[config.mk]
export PLATFORM = asap7
export DESIGN_NAME = adc_sample_ctrl_flat
export DESIGN_NICKNAME = d
export VERILOG_FILES = /design/src/rtl/adc_sample_ctrl_if.sv /design/src/rtl/adc_sample_ctrl.sv /design/src/flat_wrapper.sv
export SDC_FILE = /design/constraint.sdc
export NUM_CORES = 1
export LEC_CHECK = 0
export ABC_AREA = 1
export BUFFER_PORTS_ARGS = -buffer_cell BUFx2_ASAP7_75t_R
export CAP_MARGIN = 10
export CELL_PAD_IN_SITES_DETAIL_PLACEMENT = 1
export CELL_PAD_IN_SITES_GLOBAL_PLACEMENT = 2
export CORE_MARGIN = 1.2
export CORE_UTILIZATION = 45
export CORNER = WC
export CTS_CLUSTER_SIZE = 20
export DETAILED_ROUTE_END_ITERATION = 12
export PLACE_DENSITY = 0.95
export SLEW_MARGIN = 20
export SYNTH_ARGS = -nofsm -noshare
export SYNTH_HDL_FRONTEND = slang
export SYNTH_SLANG_ARGS = --single-unit
export TNS_END_PERCENT = 5
[constraint.sdc]
# times in ps, capacitances in fF
create_clock -name clk -period 800 [get_ports clk]
set_input_delay 160 -clock clk [delete_from_list [all_inputs] [get_ports clk]]
set_output_delay 160 -clock clk [all_outputs]
set_load 2 [all_outputs]
[src/rtl/adc_sample_ctrl_if.sv]
// Sample stream between the ADC sequencer and its consumer.
// s_data carries a signed (two's complement) 12-bit sample.
interface adc_sample_ctrl_if;
  logic        s_valid;
  logic [11:0] s_data;
  logic        s_ready;

  modport master (
    output s_valid,
    output s_data,
    input  s_ready
  );

  modport slave (
    input  s_valid,
    input  s_data,
    output s_ready
  );
endinterface

[src/rtl/adc_sample_ctrl.sv]
// ADC acquisition sequencer: generates the ADC conversion clock, throws away
// the warm-up samples, converts offset-binary to signed and buffers the
// result in a small FIFO towards the stream interface.
//
// state     | meaning
// ----------+-----------------------------------------------------------
// IDLE   0  | waiting for en; ad_clk parked low, divider held at zero
// WARMUP 1  | ad_clk running, the first WARMUP strobes are discarded
// RUN    2  | every strobe pushes a converted sample into the FIFO
// DRAIN  3  | ad_clk stopped, no pushes, leave once the FIFO has emptied
module adc_sample_ctrl #(
  parameter int DIV    = 4,
  parameter int WARMUP = 8,
  parameter int DEPTH  = 4
) (
  input  logic              clk,
  input  logic              rst_n,
  input  logic              en,
  input  logic [11:0]       ad_in,
  output logic              ad_clk,
  output logic              busy,
  output logic [7:0]        ovf_cnt,
  output logic [1:0]        state,
  adc_sample_ctrl_if.master s_if
);

  localparam int DW = (DIV > 2) ? $clog2(DIV) : 1;
  localparam int WW = $clog2(WARMUP + 1);
  localparam int AW = $clog2(DEPTH);
  localparam int CW = $clog2(DEPTH + 1);

  localparam logic [DW-1:0] DCNT_LAST = DW'(DIV - 1);
  localparam logic [DW-1:0] DCNT_HALF = DW'(DIV / 2);
  localparam logic [WW-1:0] WCNT_LAST = WW'(WARMUP - 1);
  localparam logic [CW-1:0] FIFO_FULL = CW'(DEPTH);

  typedef enum logic [1:0] {
    ST_IDLE   = 2'd0,
    ST_WARMUP = 2'd1,
    ST_RUN    = 2'd2,
    ST_DRAIN  = 2'd3
  } state_e;

  state_e            state_q, state_d;
  logic [DW-1:0]     dcnt_q, dcnt_d;
  logic [WW-1:0]     wcnt_q, wcnt_d;
  logic              ad_clk_q, ad_clk_d;
  logic              busy_q, busy_d;
  logic [7:0]        ovf_q, ovf_d;
  logic [11:0]       mem_q [DEPTH];
  logic [11:0]       mem_d [DEPTH];
  logic [AW-1:0]     wr_q, wr_d;
  logic [AW-1:0]     rd_q, rd_d;
  logic [CW-1:0]     cnt_q, cnt_d;

  logic              active_q;
  logic              active_d;
  logic              strobe;
  logic              pop;
  logic              full;
  logic              push;
  logic              wr_en;
  logic [11:0]       sample;

  // The divider only runs while the ADC is being clocked.
  assign active_q = (state_q == ST_WARMUP) || (state_q == ST_RUN);
  assign strobe   = active_q && (dcnt_q == DCNT_LAST);
  assign full     = (cnt_q == FIFO_FULL);
  assign pop      = (cnt_q != '0) && s_if.s_ready;
  // Offset binary to two's complement: flip the MSB.
  assign sample   = {~ad_in[11], ad_in[10:0]};

  // Next-state logic for the sequencer, divider, overflow counter and FIFO.
  always_comb begin
    state_d  = state_q;
    wcnt_d   = wcnt_q;
    ovf_d    = ovf_q;
    mem_d    = mem_q;
    wr_d     = wr_q;
    rd_d     = rd_q;
    cnt_d    = cnt_q;
    dcnt_d   = '0;
    ad_clk_d = 1'b0;
    busy_d   = 1'b0;
    active_d = 1'b0;
    push     = 1'b0;
    wr_en    = 1'b0;

    unique case (state_q)
      ST_IDLE: begin
        if (en) begin
          state_d = ST_WARMUP;
          wcnt_d  = '0;
          ovf_d   = '0;
        end
      end
      ST_WARMUP: begin
        if (!en) begin
          state_d = ST_IDLE;
        end else if (strobe) begin
          // The strobe that completes warm-up is still thrown away.
          wcnt_d = wcnt_q + WW'(1);
          if (wcnt_q == WCNT_LAST) begin
            state_d = ST_RUN;
          end
        end
      end
      ST_RUN: begin
        push = strobe;
        if (!en) begin
          state_d = ST_DRAIN;
        end
      end
      ST_DRAIN: begin
        if (cnt_q == '0) begin
          state_d = ST_IDLE;
        end
      end
      default: state_d = ST_IDLE;
    endcase

    // Divider restarts from zero whenever the ADC clock is (re)started.
    active_d = (state_d == ST_WARMUP) || (state_d == ST_RUN);
    if (active_q && active_d) begin
      dcnt_d = strobe ? '0 : dcnt_q + DW'(1);
    end
    ad_clk_d = active_d && (dcnt_d < DCNT_HALF);
    busy_d   = (state_d != ST_IDLE);

    // A simultaneous pop frees the slot, so a full FIFO can still accept.
    wr_en = push && (!full || pop);
    if (push && full && !pop && (ovf_q != 8'hFF)) begin
      ovf_d = ovf_q + 8'd1;
    end

    if (wr_en) begin
      mem_d[wr_q] = sample;
      wr_d        = wr_q + AW'(1);
    end
    if (pop) begin
      rd_d = rd_q + AW'(1);
    end

    unique case ({wr_en, pop})
      2'b10:   cnt_d = cnt_q + CW'(1);
      2'b01:   cnt_d = cnt_q - CW'(1);
      default: cnt_d = cnt_q;
    endcase
  end

  // All state registers; reset discards any buffered samples.
  always_ff @(posedge clk or negedge rst_n) begin
    if (!rst_n) begin
      state_q  <= ST_IDLE;
      dcnt_q   <= '0;
      wcnt_q   <= '0;
      ad_clk_q <= 1'b0;
      busy_q   <= 1'b0;
      ovf_q    <= '0;
      mem_q    <= '{default: '0};
      wr_q     <= '0;
      rd_q     <= '0;
      cnt_q    <= '0;
    end else begin
      state_q  <= state_d;
      dcnt_q   <= dcnt_d;
      wcnt_q   <= wcnt_d;
      ad_clk_q <= ad_clk_d;
      busy_q   <= busy_d;
      ovf_q    <= ovf_d;
      mem_q    <= mem_d;
      wr_q     <= wr_d;
      rd_q     <= rd_d;
      cnt_q    <= cnt_d;
    end
  end

  assign ad_clk      = ad_clk_q;
  assign busy        = busy_q;
  assign ovf_cnt     = ovf_q;
  assign state       = state_q;
  assign s_if.s_valid = (cnt_q != '0);
  // Head entry is masked while empty so the port reads zero after reset.
  assign s_if.s_data  = (cnt_q != '0) ? mem_q[rd_q] : 12'h000;

endmodule

[src/flat_wrapper.sv]
// flat-port wrapper written by rule: the top's interface ports become plain ports
module adc_sample_ctrl_flat 
#(
  parameter int DIV    = 4,
  parameter int WARMUP = 8,
  parameter int DEPTH  = 4
)
  (clk, rst_n, en, ad_in, ad_clk, busy, ovf_cnt, state, s_if_s_valid, s_if_s_data, s_if_s_ready);
  adc_sample_ctrl_if s_if_i ();
  input  logic clk;
  input  logic rst_n;
  input  logic en;
  input  logic [11:0] ad_in;
  output logic ad_clk;
  output logic busy;
  output logic [7:0] ovf_cnt;
  output logic [1:0] state;
  output wire logic [$bits(s_if_i.s_valid)-1:0] s_if_s_valid;
  output wire logic [$bits(s_if_i.s_data)-1:0] s_if_s_data;
  input wire logic [$bits(s_if_i.s_ready)-1:0] s_if_s_ready;
  assign s_if_s_valid = s_if_i.s_valid;
  assign s_if_s_data = s_if_i.s_data;
  assign s_if_i.s_ready = s_if_s_ready;
  adc_sample_ctrl #(.DIV(DIV), .WARMUP(WARMUP), .DEPTH(DEPTH)) u_core (.clk(clk), .rst_n(rst_n), .en(en), .ad_in(ad_in), .ad_clk(ad_clk), .busy(busy), .ovf_cnt(ovf_cnt), .state(state), .s_if(s_if_i));
endmodule
# After elaboration in Yosys (flattened, before gate mapping)
# Index checks and enable logic that the tools add are counted.
[totals]
regBits = 73
in_bits = 16
wordCells = 90
[op_classes]
add_sub_neg = 7
order_cmp = 4
eq_ne = 14
n_mux = 25
n_bitwise = 3
reduce_logical = 24
[op_table]
columns = ["op", "count"]
rows = [
  ["bitwise mux 48 bit", 1],
  ["two-way mux 12 bit", 4],
  ["binary-select mux 12 bit (select 2 bit)", 1],
  ["demux 12 bit (select 2 bit)", 1],
  ["two-way mux 8 bit", 3],
  ["two-way mux 2 bit", 8],
  ["two-way mux 4 bit", 3],
  ["equality test 2 bit (second input constant)", 5],
  ["nonzero test 2 bit", 5],
  ["logical AND 1 bit", 9],
  ["adder 8 x 1 -> 8 bit (second input constant)", 1],
  ["inequality test 8 bit (second input constant)", 1],
  ["case mux 2 bit (4 select lines)", 1],
  ["case mux 4 bit (2 select lines)", 1],
  ["adder 2 x 1 -> 2 bit (second input constant)", 3],
  ["equality test 2 x 1 -> 1 bit (second input constant)", 3],
  [">= comparator 3 bit (second input constant)", 2],
  ["NOT 2 -> 3 bit", 2],
  ["case mux 3 bit (2 select lines)", 1],
  ["adder 4 x 1 -> 4 bit (second input constant)", 1],
  ["equality test 4 x 3 -> 1 bit (second input constant)", 1],
  ["inequality test 2 bit (second input constant)", 2],
  ["AND reduction 4 bit", 1],
  ["adder 3 x 1 -> 3 bit (second input constant)", 1],
  ["other kinds (13)", 16],
]

# Logic depth before layout (Yosys ltp)
# Gate-level depths: netlist of the first run.
[depth]
ltp_word = 12
ltp_mapped = 9
depth_no_buf = 8

# Least setup slack after synthesis of the first run
# No wires, ideal clock.
[synth_path]
path_type = "flip-flop to output port"
from = "register u_core.cnt_q[0]"
to = "output port s_if_s_data[10]"
arrival_ps = 301.0
t_required_ps = 640.0
path_slack_ps = 339.0
stages_incl_launch_ff = 5
cell_sequence = "DFFASRHQNx1 > NAND2x2 > NOR2x1 > BUFx2 > AOI21x1"
[synth_via]
elab_chain_cells = 2
[synth_rtl]
columns = ["element", "line_no", "text"]
rows = [
  ["from (decl)", "adc_sample_ctrl.sv:54", "logic [CW-1:0] cnt_q, cnt_d;"],
  ["from (signal assigned)", "adc_sample_ctrl.sv:174", "cnt_q <= cnt_d;"],
  ["nonzero test 3 bit", "adc_sample_ctrl.sv:184", "assign s_if.s_data = (cnt_q != '0) ? mem_q[rd_q] : 12'h000;"],
  ["two-way mux 12 bit", "adc_sample_ctrl.sv:184", ""],
  ["to (decl)", "flat_wrapper.sv:19", "output wire logic [$bits(s_if_i.s_data)-1:0] s_if_s_data;"],
]
# Every way passes these cells.

# Worst setup path after layout of the first run
[layout_path]
from = "register u_core.rd_q[0]"
to = "output port s_if_s_data[11]"
[layout_via]
elab_chain_cells = 5
[layout_rtl]
columns = ["element", "line_no", "text"]
rows = [
  ["from (decl)", "adc_sample_ctrl.sv:53", "logic [AW-1:0] rd_q, rd_d;"],
  ["from (signal assigned)", "adc_sample_ctrl.sv:173", "rd_q <= rd_d;"],
  ["NOT 2 -> 3 bit (implied by the code)", "adc_sample_ctrl.sv:184", ""],
  ["binary-select mux 12 bit (select 2 bit)", "adc_sample_ctrl.sv:184", ""],
  ["two-way mux 12 bit (implied by the code) (2 in series)", "adc_sample_ctrl.sv:184", ""],
  ["two-way mux 12 bit", "adc_sample_ctrl.sv:184", ""],
]
# Every way passes these cells. The select of a mux whose other input is x is not followed.

==> results by group, run 1 <==
Place
  • GP Congestion: 0.518
  • Input/output buffers: 40
  • HPWL Detailed: 781 microns
  • Placed cell count: 555

Power
  • Int Pwr: 0.163 mW
  • Net Switching: 0.101 mW
  • P_leak: 620 nW
  • Maximum vdd drop: 1.91 mV
  • Comb power frac: 45.7%
  • Flop pwr share: 35.0%
  • PwrDens: 4020 nW/um^2
  • Switch share: 38.1%
  • Clk network pwr share: 19.3%

Clock tree
  • CTS root buf: BUFx4
  • Post-CTS Hold Fix Bufs: 0
  • Clock transition at path regs: 31 ps
  • H-Tree Depth: 3
  • Longest Clk Path Bufs: 2
  • Post-CTS Resized: 0
  • Worst-skew pair later-pin latency: 90 ps
  • TritonCTS clock tree: built
  • CTS Sinks: 73
  • Num CTS Buffers: 9
  • Setup Buffers After CTS: 0

Timing
  • Worst Tran Pin Value: 205 ps
  • Slew HR: 36.0%
  • Final worst-path cycle share: 83.9%
  • RSZ-0062 raised after global routing: no
  • Worst Hold Slack: 65.0 ps
  • Fmax: 1490 MHz
  • Post-layout min period: 671 ps
  • Final hold violation count: 0
  • Fin Clk Skew: 5.66 ps
  • Setup TNS: 0 ps
  • Setup violators final: 0
  • Pins over their slew limit: 0

Worst setup path
  • Worst Setup Start Kind: flop
  • CP Cell Sequence: INVx1 > AO21x1 > AO21x1 > AOI21x1 > BUFx2
  • Most used cell, CP: AO21x1
  • Critical path data required time: 640 ps
  • Slowest stage delay, CP: 154 ps
  • Kind of critical path: reg2out
  • Slowest cell on crit path: DFFASRHQNx1
  • CP arrival: 511 ps
  • Crit path max fanout: 14
  • Crit. End Element: primary output

GRT
  • Global-route wire length before repair: 1750 microns
  • Vias in the first global route: 3649
  • M2 Use GR: 15.8%
  • GRT busiest layer: M2
  • GR Util M3: 14.4%
  • Largest net degree at the start of global routing: 53
  • GRT Util Overall: 7.09%
  • Total grt overflow: 0
  • M4 Track Usage GR: 2.01%

Logic synthesis
  • Yosys warning count: 1
  • Top_reg_cell synth: DFFASRHQNx1
  • Sequential element share of the synthesized area: 47.9%
  • Unique masters post-synth: 28
  • Most frequent cell after synthesis: DFFASRHQNx1
  • Syn Inst Count: 375
  • Syn_area_per_cell: 0.154 sq um
  • Mapped cell area: 57.8 sq um
  • Async SR Flop Fraction: 100%
  • #FFs+latches synth: 73
  • Synth top area cells: DFFASRHQNx1 (48%), OAI21x1 (12%), NAND2x1 (9.1%)
  • Commonest cells post-synth: DFFASRHQNx1 (73), NAND2x1 (60), OAI21x1 (60), AO21x1 (57), INVx1 (28)
  • Area leader, netlist: DFFASRHQNx1
  • Top-area cell type share of the netlist area: 47.9%

Finish
  • Share of layout cells above drive strength 1: 18.0%
  • Final nets: 502
  • Non-Filler Instances: 570
  • Syn-to-layout area delta: 13.9%
  • Diode count: 0

Worst hold path
  • Min-Delay Path Class: in2async

Floorplanning
  • Initial core utilization: 46.2%
  • Total die area: 188 sq um
  • Die Height: 13.7 microns
  • Chip Width: 13.7 microns
  • Core ar.: 125 sq um
  • Num rows: 41
  • # IOs: 41

Run
  • Max cap viols: 0

Detailed routing
  • Routed WL per cell: 1.83 microns
  • Via-per-instance ratio: 6.48
  • Vias: 3696
  • DRC: 0
  • Post-Route WL: 1050 microns
  • Router iterations before antenna repair: 3
  • DRT iter0 DRCs: 76
  • Final antenna-violating net count: 0

Run status
  • Run status: finished, final reports clean
[critical path: cells and delay by family (launching register included)]
kind | cells | cell delay (ps)
compound gates | 3 | 110
flops | 1 | 154
buf+inv | 2 | 155
[metrics by stage]
stage,worst slack [ps],util (%),instance area (sq um),total power [mW]
after floorplan,339,-,60.9,0.188
after global placement,209,51.1,63.9,0.215
after detailed placement,205,51.1,63.9,0.216
after CTS,122,52.3,65.3,0.266
after global routing,92.9,52.7,65.8,0.277
final,129,52.7,65.8,0.265
[flip-flops by register name (all words and copies together) (netlist names)]
register / cells
u_core.state: 2
u_core.mem_q: 48
u_core.ad_clk: 1
u_core.cnt_q: 3
u_core.wcnt_q: 4
u_core.dcnt_q: 2
u_core.busy: 1
u_core.rd_q: 2
u_core.wr_q: 2
u_core.ovf_cnt: 8
[area by class of cell]
| cell class | instances | area, sq um |
|---|---|---|
| fill | 850 | 59.1 |
| clock buffer | 13 | 1.44 |
| timing repair buffer | 50 | 4.02 |
| tie | 73 | 3.19 |
| inverter | 30 | 1.39 |
| sequential | 73 | 27.7 |
| tap | 82 | 2.39 |
| multi-input combinational | 249 | 25.7 |
[layout by cell type, fill, tap and decap left out, drive strengths merged, types with 3 or more instances in the layout]
master	n
DFFASRHQN	73
BUF	63
NOR2	21
INV	30
NAND3	3
XOR2	9
AO21	57
AND2	3
AND3	7
NAND2	64
OAI21	60
TIEHI	73
AOI21	15
[per-layer routing]
layer | routed length [microns] | part of all wire (%)
M7 | 0 | 0
M3 | 535 | 51
M4 | 74 | 7.1
M2 | 403 | 39
M6 | 0 | 0
M5 | 31 | 3.0
[cell families (layout without fill, tap and decap cells)]
kind of cell,Yosys count,in the layout,share of synthesized area [%]
AOI/OAI and AO/OA,135,135,24.4
xor gates and xnor gates,11,11,3.05
buffers and inverters,52,93,7.52
DFF,73,73,47.9
other,1,73,0.0757
and+or+nand+nor,103,103,17.0
[power groups by stage]
| stage | Clock [mW] | Sequential (mW) | Combinational, mW |
|---|---|---|---|
| after global routing | 0.0551 | 0.0933 | 0.129 |
| after floorplan | 0 | 0.0926 | 0.0952 |
| after CTS | 0.0520 | 0.0927 | 0.122 |
| final | 0.0510 | 0.0926 | 0.121 |
| after global placement | 0 | 0.0944 | 0.120 |
| after detailed placement | 0 | 0.0947 | 0.121 |
[path summary, 6_finish.rpt]
path / from / end / slack [ps] / cells past startpoint
worst max-delay path: u_core.rd_q[0] / s_if_s_data[11] / 129 / 5
worst min-delay path: rst_n / u_core.ovf_cnt[4] / 65 / 1
worst max register to register: u_core.cnt_q[1] / u_core.mem_q[14] / 239 / 7
worst min register to register: u_core.mem_q[25] / u_core.mem_q[25] / 81 / 1
max in group asynchronous: rst_n / u_core.mem_q[36] / 559 / 3
min in group clk: u_core.mem_q[25] / u_core.mem_q[25] / 81 / 1
(Power assumes the default switching activity.)
==> run 2: changes to the inputs <==
Settings changed: CORE_UTILIZATION 45 to 42, PLACE_DENSITY 0.95 to 0.92.
Clock period 800 ps to 690 ps, I/O delays scaled along.
==> results by group, run 2 (synthesized netlist as in run 1, its figures left out) <==
Run status
  • Run status: finished, final reports clean

GRT
  • GRT Util Overall: 6.88%
  • GRT busiest layer: M2
  • M4 Track Usage GR: 1.57%
  • Total grt overflow: 0
  • Largest net degree at the start of global routing: 56
  • GR Util M3: 13.9%
  • Vias in the first global route: 3510
  • M2 Use GR: 15.8%
  • Global-route wire length before repair: 1750 microns

Worst setup path
  • Kind of critical path: reg2out
  • R2R depth: 9
  • CP arrival: 465 ps
  • R2R Setup Slk: 176 ps
  • Reg-to-reg endpoint: u_core.cnt_q[2]
  • Critical path data required time: 552 ps
  • Crit. End Element: primary output
  • Worst Setup Start Kind: flop
  • Worst r2r src: u_core.cnt_q[1]
  • Crit path max fanout: 10

Clock tree
  • Setup Buffers After CTS: 0
  • Post-CTS Resized: 0
  • CTS root buf: BUFx4
  • Post-CTS Hold Fix Bufs: 0
  • Num CTS Buffers: 9
  • Clock transition at path regs: 34 ps
  • Longest Clk Path Bufs: 2
  • CTS Sinks: 73
  • Worst-skew pair later-pin latency: 91 ps
  • TritonCTS clock tree: built
  • H-Tree Depth: 3

Finish
  • Diode count: 0
  • Final nets: 504
  • Syn-to-layout area delta: 14.4%
  • Most frequent cells in the layout: DFFASRHQNx1 (73), TIEHIx1 (73), NAND2x1 (60), OAI21x1 (60), AO21x1 (57)
  • Share of layout cells above drive strength 1: 18.7%
  • Top reg by flops: u_core.mem_q
  • Max reg flops: 48

Floorplanning
  • Total die area: 200 sq um
  • Core ar.: 132 sq um
  • Die Height: 14.1 microns
  • Initial core utilization: 43.7%
  • # IOs: 41
  • Num rows: 42
  • Chip Width: 14.1 microns

Timing
  • Final hold violation count: 0
  • RSZ-0062 raised after global routing: no
  • Post-layout min period: 603 ps
  • Fmax: 1660 MHz
  • Setup TNS: 0 ps
  • Setup violators final: 0
  • Worst Tran Pin Value: 203 ps
  • Fin Clk Skew: 5.90 ps
  • Slew HR: 36.6%
  • Final worst-path cycle share: 87.3%
  • Pins over their slew limit: 0

Worst hold path
  • Hold_sp: u_core.mem_q[38]
  • Min-Delay Path Class: reg2reg
  • Hold Path Sink: u_core.mem_q[38]
  • Hold Path Cell Cnt: 1

Power
  • P_leak: 625 nW
  • Total power: 0.317 mW
  • PwrDens: 4800 nW/um^2
  • Maximum vdd drop: 1.33 mV

Detailed routing
  • DRT iter0 DRCs: 65
  • Final antenna-violating net count: 0
  • Router iterations before antenna repair: 3
  • Vias: 3645
  • Via-per-instance ratio: 6.33
  • Routed WL per cell: 1.84 microns
  • Post-Route WL: 1060 microns
  • DRC: 0

Place
  • HPWL Detailed: 791 microns
  • GP Congestion: 0.525
  • Input/output buffers: 40

Run
  • Max cap viols: 0
-- run 2: cell types whose count changed in the layout (fill, tap and decap cells not counted) --
cell,delta
BUFx10,+1
BUFx12,-1
BUFx12f,-1
BUFx3,+2
BUFx4,+1
BUFx6f,+1
INVx4,+1
-- run 2: metrics by stage --
stage          setup slack (ps)  instances  hold slack (ps)  instance area, sq um  util (%)
2_1_floorplan               251        447             77.3                  60.9         -
3_3_place_gp                172        559             80.7                  64.1      48.5
3_5_place_dp                162        561             81.6                  64.3      48.6
4_1_cts                    83.8        576             77.7                  66.1      50.0
5_1_grt                    62.8        576             75.1                  66.1      50.0
6_report                   87.5        576             79.9                  66.1      50.0
-- run 2: final cells by class --
cell class	count	area, sq um
clock inverter	1	0.0875
sequential	73	27.7
timing repair buffer	52	3.95
fill	888	66.2
tap	84	2.45
tie	73	3.19
multi-input combinational	249	25.7
inverter	30	1.39
clock buffer	14	1.65
-- run 2: metal layers --
metal  routed length [microns]  part of all wire (%)
M5                          32                   3.0
M2                         421                    40
M7                           0                     0
M6                           0                     0
M4                          72                   6.8
M3                         533                    50
-- run 2: power breakdown --
group | leakage (nW) | total, mW | switching [mW] | internal (mW)
Clock | 29.9 | 0.0665 | 0.0321 | 0.0343
Sequential | 202 | 0.105 | 0.00951 | 0.0952
Combinational | 393 | 0.146 | 0.0791 | 0.0663
-- run 2: worst max-delay path, stage by stage, from the launching register on --
cell and delay (ps):
DFFASRHQNx1 98, INVx1 65, BUFx6f 53, BUFx3 38
AO21x1 31, AO21x1 27, AOI21x1 17, BUFx2 43
-- run 2: worst max path at each step --
stage | end | startpoint | cells after the start | slack [ps]
2_1_floorplan | s_if_s_data[10] | u_core.cnt_q[0] | 4 | 251
3_3_place_gp | u_core.mem_q[14] | s_if_s_ready | 8 | 172
3_5_place_dp | u_core.mem_q[14] | s_if_s_ready | 8 | 162
4_1_cts | s_if_s_data[4] | u_core.rd_q[1] | 7 | 84
5_1_grt | s_if_s_data[0] | u_core.cnt_q[0] | 5 | 63
6_report | s_if_s_data[4] | u_core.rd_q[1] | 7 | 87
==> run 3: changes to the inputs <==
Settings changed: ABC_AREA 1 to 0, CORE_UTILIZATION 42 to 41.
==> results by group, run 3 <==
Logic synthesis
  • Syn_area_per_cell: 0.137 sq um
  • Area leader, netlist: DFFASRHQNx1
  • Top_reg_cell synth: DFFASRHQNx1
  • Unique masters post-synth: 34
  • Yosys warning count: 1
  • Sequential element share of the synthesized area: 44.8%
  • Commonest cells post-synth: DFFASRHQNx1 (73), INVx1 (70), OA21x2 (57), OR5x1 (39), BUFx2 (38)
  • Syn Inst Count: 450
  • Mapped cell area: 61.8 sq um
  • Most frequent cell after synthesis: DFFASRHQNx1
  • Top-area cell type share of the netlist area: 44.8%
  • Async SR Flop Fraction: 100%
  • Synth top area cells: DFFASRHQNx1 (45%), OA21x2 (9.4%), OR5x1 (7.4%)
  • #FFs+latches synth: 73

Detailed routing
  • Via-per-instance ratio: 7.35
  • Vias: 4603
  • DRT iter0 DRCs: 181
  • Router iterations before antenna repair: 4
  • DRC: 0
  • Post-Route WL: 1410 microns
  • Final antenna-violating net count: 0
  • Routed WL per cell: 2.25 microns

Finish
  • Top reg by flops: u_core.mem_q
  • Non-Filler Instances: 626
  • Diode count: 0
  • Max reg flops: 48
  • Register Area: 27.7 sq um
  • Fillers: 982
  • Share of layout cells above drive strength 1: 30.5%
  • Syn-to-layout area delta: 12.2%
  • Footprint of the multi-input gates: 27.5 sq um
  • Final nets: 550
  • Most frequent cells in the layout: DFFASRHQNx1 (73), TIEHIx1 (73), INVx1 (70), OA21x2 (57), BUFx2 (42)
  • Fin util: 47.8%

GRT
  • Total grt overflow: 0
  • Vias in the first global route: 4339
  • Global-route wire length before repair: 2270 microns
  • Largest net degree at the start of global routing: 49
  • GRT Util Overall: 8.31%

Timing
  • Fmax: 1540 MHz
  • Fin worst setup slack: 39.4 ps
  • Final worst-path cycle share: 94.3%
  • Setup TNS: 0 ps
  • RSZ-0062 raised after global routing: no
  • Worst Tran Pin Value: 234 ps
  • Post-layout min period: 651 ps
  • Setup violators final: 0
  • Fin Clk Skew: 6.14 ps
  • Final hold violation count: 0
  • Slew HR: 26.8%
  • Pins over their slew limit: 0

Power
  • Maximum vdd drop: 0.822 mV
  • PwrDens: 2690 nW/um^2
  • P_leak: 719 nW

Clock tree
  • TritonCTS clock tree: built
  • Clock transition at path regs: 34 ps
  • Setup Buffers After CTS: 0
  • H-Tree Depth: 3
  • CTS root buf: BUFx4
  • Worst-skew pair later-pin latency: 92 ps
  • Post-CTS Resized: 0
  • Num CTS Buffers: 9
  • CTS Sinks: 73
  • Post-CTS Hold Fix Bufs: 0
  • Longest Clk Path Bufs: 2

Run
  • Max cap viols: 0

Place
  • Placed cell count: 611
  • HPWL Detailed: 938 microns
  • Setup slack at placement: 141 ps
  • Input/output buffers: 40
  • GP Congestion: 0.516

Worst setup path
  • CP arrival: 513 ps
  • Crit path max fanout: 14
  • Critical path data required time: 552 ps
  • Crit. End Element: primary output
  • Kind of critical path: reg2out
  • Worst Setup Start Kind: flop

Worst hold path
  • Min-Delay Path Class: in2async

Floorplanning
  • Core ar.: 145 sq um
  • Die Height: 14.7 microns
  • Num rows: 44
  • # IOs: 41
  • Initial core utilization: 42.6%
  • Chip Width: 14.7 microns
  • Total die area: 215 sq um

Run status
  • Run status: finished, final reports clean
-- run 3: per-layer routing --
| layer | vias to the layer above | track usage, % | routed length (microns) |
|---|---|---|---|
| M1 | 1693 | - | - |
| M2 | 2631 | 18.9 | 540 |
| M3 | 246 | 17.1 | 714 |
| M4 | 33 | 1.80 | 115 |
| M5 | 0 | 2.65 | 39 |
| M6 | 0 | 0 | 0 |
| M7 | - | 0 | 0 |
-- run 3: path summary, 6_finish.rpt --
kind                       slack [ps]        startpoint  depth (start not counted)               end
hold / removal                     75             rst_n                          1   u_core.mem_q[0]
hold reg to reg                    85  u_core.wcnt_q[3]                          1  u_core.wcnt_q[3]
min in group clk                   82                en                          2  u_core.dcnt_q[1]
max in group asynchronous         434             rst_n                          2   u_core.state[1]
setup / recovery                   39    u_core.rd_q[1]                          4   s_if_s_data[10]
setup reg to reg                  136   u_core.state[1]                          4  u_core.mem_q[31]
-- run 3: kinds of logic after synthesis --
family / after synthesis / share of synthesized area, %
AOI/OAI and AO/OA: 125 / 21.8
DFF: 73 / 44.8
xor gates and xnor gates: 4 / 1.04
buffers and inverters: 116 / 10.6
other: 1 / 0.0708
adders and majority gates: 1 / 0.212
and+or+nand+nor: 130 / 21.5
-- run 3: layout make-up --
class	count	area share (%)
clock buffers	14	2.63
clock inverters	1	0.105
inverters	72	4.58
multi-input cells	260	39.7
flip-flops and latches	73	39.9
well taps	88	3.70
tie cells	73	4.60
repair buffers	45	4.79
-- run 3: worst max-delay path, cell delays in order, from the launching register on --
cell and delay [ps]:
DFFASRHQNx1 156, INVx1 97, OA211x2 93, OA21x2 38, BUFx2 34
-- run 3: metrics by stage --
step	area [sq um]	total power, mW	hold slack [ps]
2_1_floorplan	65.0	0.107	80.4
3_3_place_gp	67.5	0.116	84.1
3_5_place_dp	67.5	0.116	84.5
4_1_cts	69.4	0.188	73.6
5_1_grt	69.4	0.195	71.2
6_report	69.4	0.187	75.0
-- run 3: power breakdown --
group          switching, mW  internal, mW  leakage [nW]
registers            0.00462        0.0601           139
logic                 0.0275        0.0221           547
clock network         0.0332        0.0387          33.4
